==> src/rtl/hazard1_sram8_bridge.sv <==
// rtl/hazard1_sram8_bridge.sv - hazard1 pipelined memory port served from a byte-wide async SRAM
// Each core word is moved as up to four byte strobes with programmable wait states.
module hazard1_sram8_bridge #(
  parameter int ADDR_W      = 19,
  parameter int WAIT_STATES = 1
) (
  input  logic              clk,
  input  logic              rst,
  input  logic [31:0]       mem_addr,
  input  logic [3:0]        mem_wen,
  input  logic              mem_ren,
  input  logic [31:0]       mem_wdata,
  output logic [31:0]       mem_rdata,
  output logic              mem_stall,
  output logic [ADDR_W-1:0] sram_addr,
  output logic [7:0]        sram_dq_out,
  output logic              sram_dq_oe,
  input  logic [7:0]        sram_dq_in,
  output logic              sram_ce_n,
  output logic              sram_oe_n,
  output logic              sram_we_n
);

  typedef enum logic [1:0] {IDLE, RD, WR, WREC} state_t;

  localparam logic [3:0] WS = 4'(WAIT_STATES);

  state_t            state_q, state_d;
  logic [1:0]        idx_q, idx_d;
  logic [3:0]        wait_q, wait_d;
  logic [ADDR_W-3:0] word_q;
  logic [3:0]        wen_q;
  logic [31:0]       wdata_q;
  logic [23:0]       rbuf_q;
  logic              accept;
  logic              capture;
  logic              strobe_done;
  logic [2:0]        first_lane;
  logic [2:0]        next_lane;
  logic              unused_addr;

  // Word access only: low address bits and anything above the SRAM window are dropped.
  assign unused_addr = ^{mem_addr[31:ADDR_W], mem_addr[1:0]};

  // Returns {found, lane} for the lowest set bit of m.
  function automatic logic [2:0] lowest_lane(input logic [3:0] m);
    casez (m)
      4'b???1: lowest_lane = 3'b100;
      4'b??10: lowest_lane = 3'b101;
      4'b?100: lowest_lane = 3'b110;
      4'b1000: lowest_lane = 3'b111;
      default: lowest_lane = 3'b000;
    endcase
  endfunction

  function automatic logic [3:0] lanes_above(input logic [1:0] i);
    case (i)
      2'd0:    lanes_above = 4'b1110;
      2'd1:    lanes_above = 4'b1100;
      2'd2:    lanes_above = 4'b1000;
      default: lanes_above = 4'b0000;
    endcase
  endfunction

  always_ff @(posedge clk or posedge rst) begin
    if (rst) begin
      state_q <= IDLE;
    end else begin
      state_q <= state_d;
    end
  end

  // mem_stall and SRAM strobes decode only registered state, so the core never sees
  // a combinational path from its own request back into mem_stall.
  always_comb begin
    state_d     = state_q;
    idx_d       = idx_q;
    wait_d      = wait_q;
    accept      = 1'b0;
    capture     = 1'b0;
    mem_stall   = 1'b1;
    sram_ce_n   = 1'b1;
    sram_oe_n   = 1'b1;
    sram_we_n   = 1'b1;
    sram_dq_oe  = 1'b0;
    strobe_done = (wait_q == WS);
    first_lane  = lowest_lane(mem_wen);
    next_lane   = lowest_lane(wen_q & lanes_above(idx_q));

    unique case (state_q)
      IDLE: begin
        mem_stall = 1'b0;
        if (first_lane[2]) begin
          accept  = 1'b1;
          state_d = WR;
          idx_d   = first_lane[1:0];
          wait_d  = 4'd0;
        end else if (mem_ren) begin
          accept  = 1'b1;
          state_d = RD;
          idx_d   = 2'd0;
          wait_d  = 4'd0;
        end
      end
      RD: begin
        sram_ce_n = 1'b0;
        sram_oe_n = 1'b0;
        if (strobe_done) begin
          capture = 1'b1;
          wait_d  = 4'd0;
          if (idx_q == 2'd3) begin
            state_d = IDLE;
          end else begin
            idx_d = idx_q + 2'd1;
          end
        end else begin
          wait_d = wait_q + 4'd1;
        end
      end
      WR: begin
        sram_ce_n  = 1'b0;
        sram_we_n  = 1'b0;
        sram_dq_oe = 1'b1;
        if (strobe_done) begin
          state_d = WREC;
          wait_d  = 4'd0;
        end else begin
          wait_d = wait_q + 4'd1;
        end
      end
      WREC: begin
        // Address and data stay driven one cycle past the we_n rise for hold time.
        sram_dq_oe = 1'b1;
        if (next_lane[2]) begin
          state_d = WR;
          idx_d   = next_lane[1:0];
        end else begin
          state_d = IDLE;
        end
      end
      default: state_d = IDLE;
    endcase
  end

  always_ff @(posedge clk or posedge rst) begin
    if (rst) begin
      idx_q     <= 2'd0;
      wait_q    <= 4'd0;
      word_q    <= '0;
      wen_q     <= 4'd0;
      wdata_q   <= 32'd0;
      rbuf_q    <= 24'd0;
      mem_rdata <= 32'd0;
    end else begin
      idx_q  <= idx_d;
      wait_q <= wait_d;
      if (accept) begin
        word_q  <= mem_addr[ADDR_W-1:2];
        wen_q   <= mem_wen;
        wdata_q <= mem_wdata;
      end
      // Lower lanes are buffered so mem_rdata only changes once the whole word is in.
      if (capture) begin
        case (idx_q)
          2'd0:    rbuf_q[7:0]   <= sram_dq_in;
          2'd1:    rbuf_q[15:8]  <= sram_dq_in;
          2'd2:    rbuf_q[23:16] <= sram_dq_in;
          default: mem_rdata     <= {sram_dq_in, rbuf_q};
        endcase
      end
    end
  end

  assign sram_addr   = {word_q, idx_q};
  assign sram_dq_out = wdata_q[{idx_q, 3'b000} +: 8];

endmodule

==> config.mk <==
export PLATFORM = ihp-sg13g2
export DESIGN_NAME = hazard1_sram8_bridge
export DESIGN_NICKNAME = d
export VERILOG_FILES = /design/src/rtl/hazard1_sram8_bridge.sv
export SDC_FILE = /design/constraint.sdc
export NUM_CORES = 1
export LEC_CHECK = 0
export BUFFER_PORTS_ARGS = -buffer_cell sg13g2_buf_2
export CORE_MARGIN = 20
export CORE_UTILIZATION = 53
export CTS_CLUSTER_SIZE = 6
export DETAILED_ROUTE_END_ITERATION = 8
export PLACE_DENSITY = 0.79
export SYNTH_ARGS = -nofsm -noshare
export SYNTH_HDL_FRONTEND = slang
export SYNTH_SLANG_ARGS = --single-unit
==> constraint.sdc <==
create_clock -name clk -period 3.5 [get_ports clk]
set_input_delay 0.7 -clock clk [delete_from_list [all_inputs] [get_ports clk]]
set_output_delay 0.7 -clock clk [all_outputs]
set_load 0.03 [all_outputs]
==> impl_summary.md <==
Critical path
The largest fanout of any net on the critical path is 8. Traced cell by cell, the critical path runs through buf_1 > mux4_1 > buf_2. Data on the critical path arrives at its endpoint at 1.55 ns. The master of the slowest instance on the critical path is buf_1. The category of the critical setup timing path is reg2out. The worst setup path is launched from a flop. Together, buffers and inverters on the worst path number 2. The data required time of the worst path is about 2.8 ns. The gate family responsible for the most delay along the worst path is buffers and inverters. The type of destination of the critical path is a primary output. The largest stage delay on the critical path is 0.40 ns.

STA
The number of max-fanout violations in the final report is 1. The slew at the pin closest to its max-slew limit is roughly 0.57 ns. For the final database, setup skew stands at about 0.007 ns.

The headroom to the max-slew limit is 0.774. The number of failing hold endpoints at the final stage is 0. Setup violations remaining at the end of the flow were counted as 0. Counting I/O delays and the setup requirement, the final critical path takes roughly 2.2 ns.

The minimum hold slack is around 0.31 ns. Setup repair after global routing left no endpoint under its margin. The post-route clock period utilization is 0.643. The count of final max-slew check failures is 0.

For this run, the top clock speed supported by timing is 445 MHz. The final setup TNS is 0 ns.

Routing
Dividing the detail-routed via count by the number of cells gives roughly 5.9. The via count is 3146. The routed design has 15.7 mm of wire.

The post-detailed-route DRC marker count is 0. After detailed routing, the average wire length per cell comes to 29.6 um. The Metal3 wire length is between 7 and 8 mm.

The starting DRC count in detailed routing is 92. The first-pass iteration count of the detailed router is 4. Wire segments on Metal4 add up to approximately 280 um in the final route.

The Metal2 layer wirelength in the final routing is about 7.8 mm. The count of nets left with antenna violations once routing finished came out at 0.

Floorplan
For this configuration, the core starts out at a cell density of 0.551. The number of well-tap cells placed is 0. After floorplanning, the core was sized to cover 16000 um^2. The number of placement rows is 33.

The area of the die is 28600 um^2. The die extent in x is around 170 um. The boundary pin count is about 140. The die is around 170 um tall.

Logic synthesis
The predominant post-synthesis flop cell is dfrbpq_1. The fraction of the yosys area taken by sequential cells is 0.643. The share of the synthesized area in the top cell type is 0.643. The commonest cells after synthesis are dfrbpq_1 (116), mux2_1 (109), a21oi_1 (12), o21ai_1 (11), buf_2 (9). The yosys synthesis warning count is 1. The flip-flop and latch count after synthesis is around 120. The average cell area after synthesis is approximately 27 um^2. The number of library cell types mapped by synthesis is 28. The leading cell type by number of instances after synthesis is dfrbpq_1. The post-synthesis cell count is approximately 330. The top cell type by total area after synthesis is dfrbpq_1. Summing every instance area after synthesis gives 8840 um^2. The post-synth net total is between 400 and 500. After synthesis, the cell types taking the most area are dfrbpq_1 (64%), mux2_1 (22%), mux4_1 (3.4%).

Layout
The repair_antennas step left the layout with diodes totalling 0. Counting the fill cells in the layout gives between 600 and 700. With fillers left out, the area of the finished cells amounts to between 10000 and 15000 um^2. The proportion of layout cells with a drive suffix above 1 is 0.338.

The number of nets in the layout is 599. The area growth from synthesis to final layout is 24.1%.

Clock tree
In this run the deepest clock path goes through 3 buffers. The clock slew seen by the registers of the worst setup and hold paths is 0.04 ns. The number of instances resized during post-cts repair is 0. In this run the post-CTS setup repair buffer count came out at 0.

Clock latency on the worst-skew pair, taken at its later pin, is approximately 0.42 ns. The clock drives around 120 sinks. The number of clock buffers added by TritonCTS is a little under 50.

The root cell of the clock tree is buf_4. TritonCTS built the clock tree. In this run, post-CTS hold repair placed 0 buffers. The H-tree was split into 5 levels.

Placement
Port buffering added roughly 130 buffers. The routability congestion estimate from global placement is about 0.58. Once placement finished, the instance area stood at about 10000 um^2. The HPWL after detailed placement is 11.8 mm.

GRT
The number of antenna violations at the first check in global routing is 0. The first-pass GRT wire length is 24.3 mm. Across every metal layer, demand over resource in global routing totals 0.0757. The number of global-route vias before repair came to between 3000 and 4000. The pin count of the biggest net entering global routing is 17.

The total grt overflow is 0.

Power
The power per unit of standard cell area is around 400 nW/um^2. The analysis attributes to cell leakage a power of approximately 410 nW. The maximum resistive drop on vdd is about 4 mV.

Outcome
The checks that failed: fanout limit. The flow ran to the end, but the final reports show violations.

Hold path
The kind of path behind the tightest hold check is reg2reg.

Run
Across the run, the number of max-cap violations was 0.
per-stage QoR:
step | instances | total power, mW | utilization | setup WS (ns)
after floorplan | 325 | 3.10 | - | 0.603
after global placement | 469 | 3.39 | 0.626 | 1.37
after detailed placement | 469 | 3.42 | 0.626 | 1.35
after CTS | 530 | 4.50 | 0.683 | 1.23
after global routing | 530 | 4.67 | 0.683 | 1.14
final | 530 | 4.48 | 0.683 | 1.25
power by group:
part	internal, mW	switching [mW]	total, mW
clock	0.687	0.395	1.08
combinational	0.488	0.490	0.979
sequential	2.27	0.144	2.42
total	3.45	1.03	4.48
per-layer routing:
metal / up-vias / part of all wire / GRT usage
Metal1: 1676 / - / -
Metal2: 1429 / 0.49 / 0.174
Metal3: 41 / 0.49 / 0.132
Metal4: 0 / 0.018 / 0.00112
Metal5: - / 0 / 0
cell families (layout without fill, tap and decap cells):
kind of cell / Yosys count / count (layout) / share of synthesized area
buf+inv: 26 / 231 / 0.0281
compound gates: 26 / 26 / 0.0279
simple gates: 40 / 40 / 0.0427
flops: 116 / 116 / 0.643
mux: 117 / 117 / 0.258
registers in the layout (all words and copies together), names as in the netlist:
name / cells
idx_q: 2
mem_rdata: 32
rbuf_q: 24
state_q: 2
wait_q: 4
wdata_q: 32
wen_q: 3
word_q: 17
placed cells by master, fill, tap and decap left out:
master    count
buf_2       128
dfrbpq_1    116
mux2_1      109
buf_1        35
buf_4        33
inv_1        19
buf_8        16
a21oi_1      12
o21ai_1      11
mux4_1        8
nor2_1        6
nand2_1       6
nand3_1       6
or2_1         4
nand2b_1      3
nor2b_1       3
nor3_1        2
nand4_1       2
nor4_1        2
or4_1         1
nor4_2        1
nor2b_2       1
a22oi_1       1
and2_1        1
a21o_1        1
a221oi_1      1
and3_1        1
nand3b_1      1
area by class of cell:
class,count,area [um^2],share of cell area
clock buffers,49,856,0.0781
clock inverters,12,65.3,0.00596
inverters,7,38.1,0.00348
multi-input cells,183,2910,0.265
flip-flops and latches,116,5680,0.518
repair buffers,163,1420,0.129
path summary, 6_finish.rpt:
kind	startpoint	endpoint	slack (ns)	depth (start not counted)
min	rbuf_q[11]	mem_rdata[11]	0.31	1
max reg2reg	wait_q[0]	mem_rdata[12]	1.70	8
min in group asynchronous	rst	mem_rdata[29]	0.66	2
max in group asynchronous	rst	idx_q[1]	1.94	6
max	idx_q[0]	sram_dq_out[2]	1.25	3
min reg2reg	rbuf_q[11]	mem_rdata[11]	0.31	1
worst register-to-register path, stage by stage (launching register included):
cell and delay [ns]:
dfrbpq_1 0.23, inv_1 0.06, nor4_2 0.21, nor2b_2 0.21, nand3_1 0.19, buf_1 0.20, buf_1 0.18, buf_1 0.22
mux2_1 0.18
(Power assumes the default switching activity.)
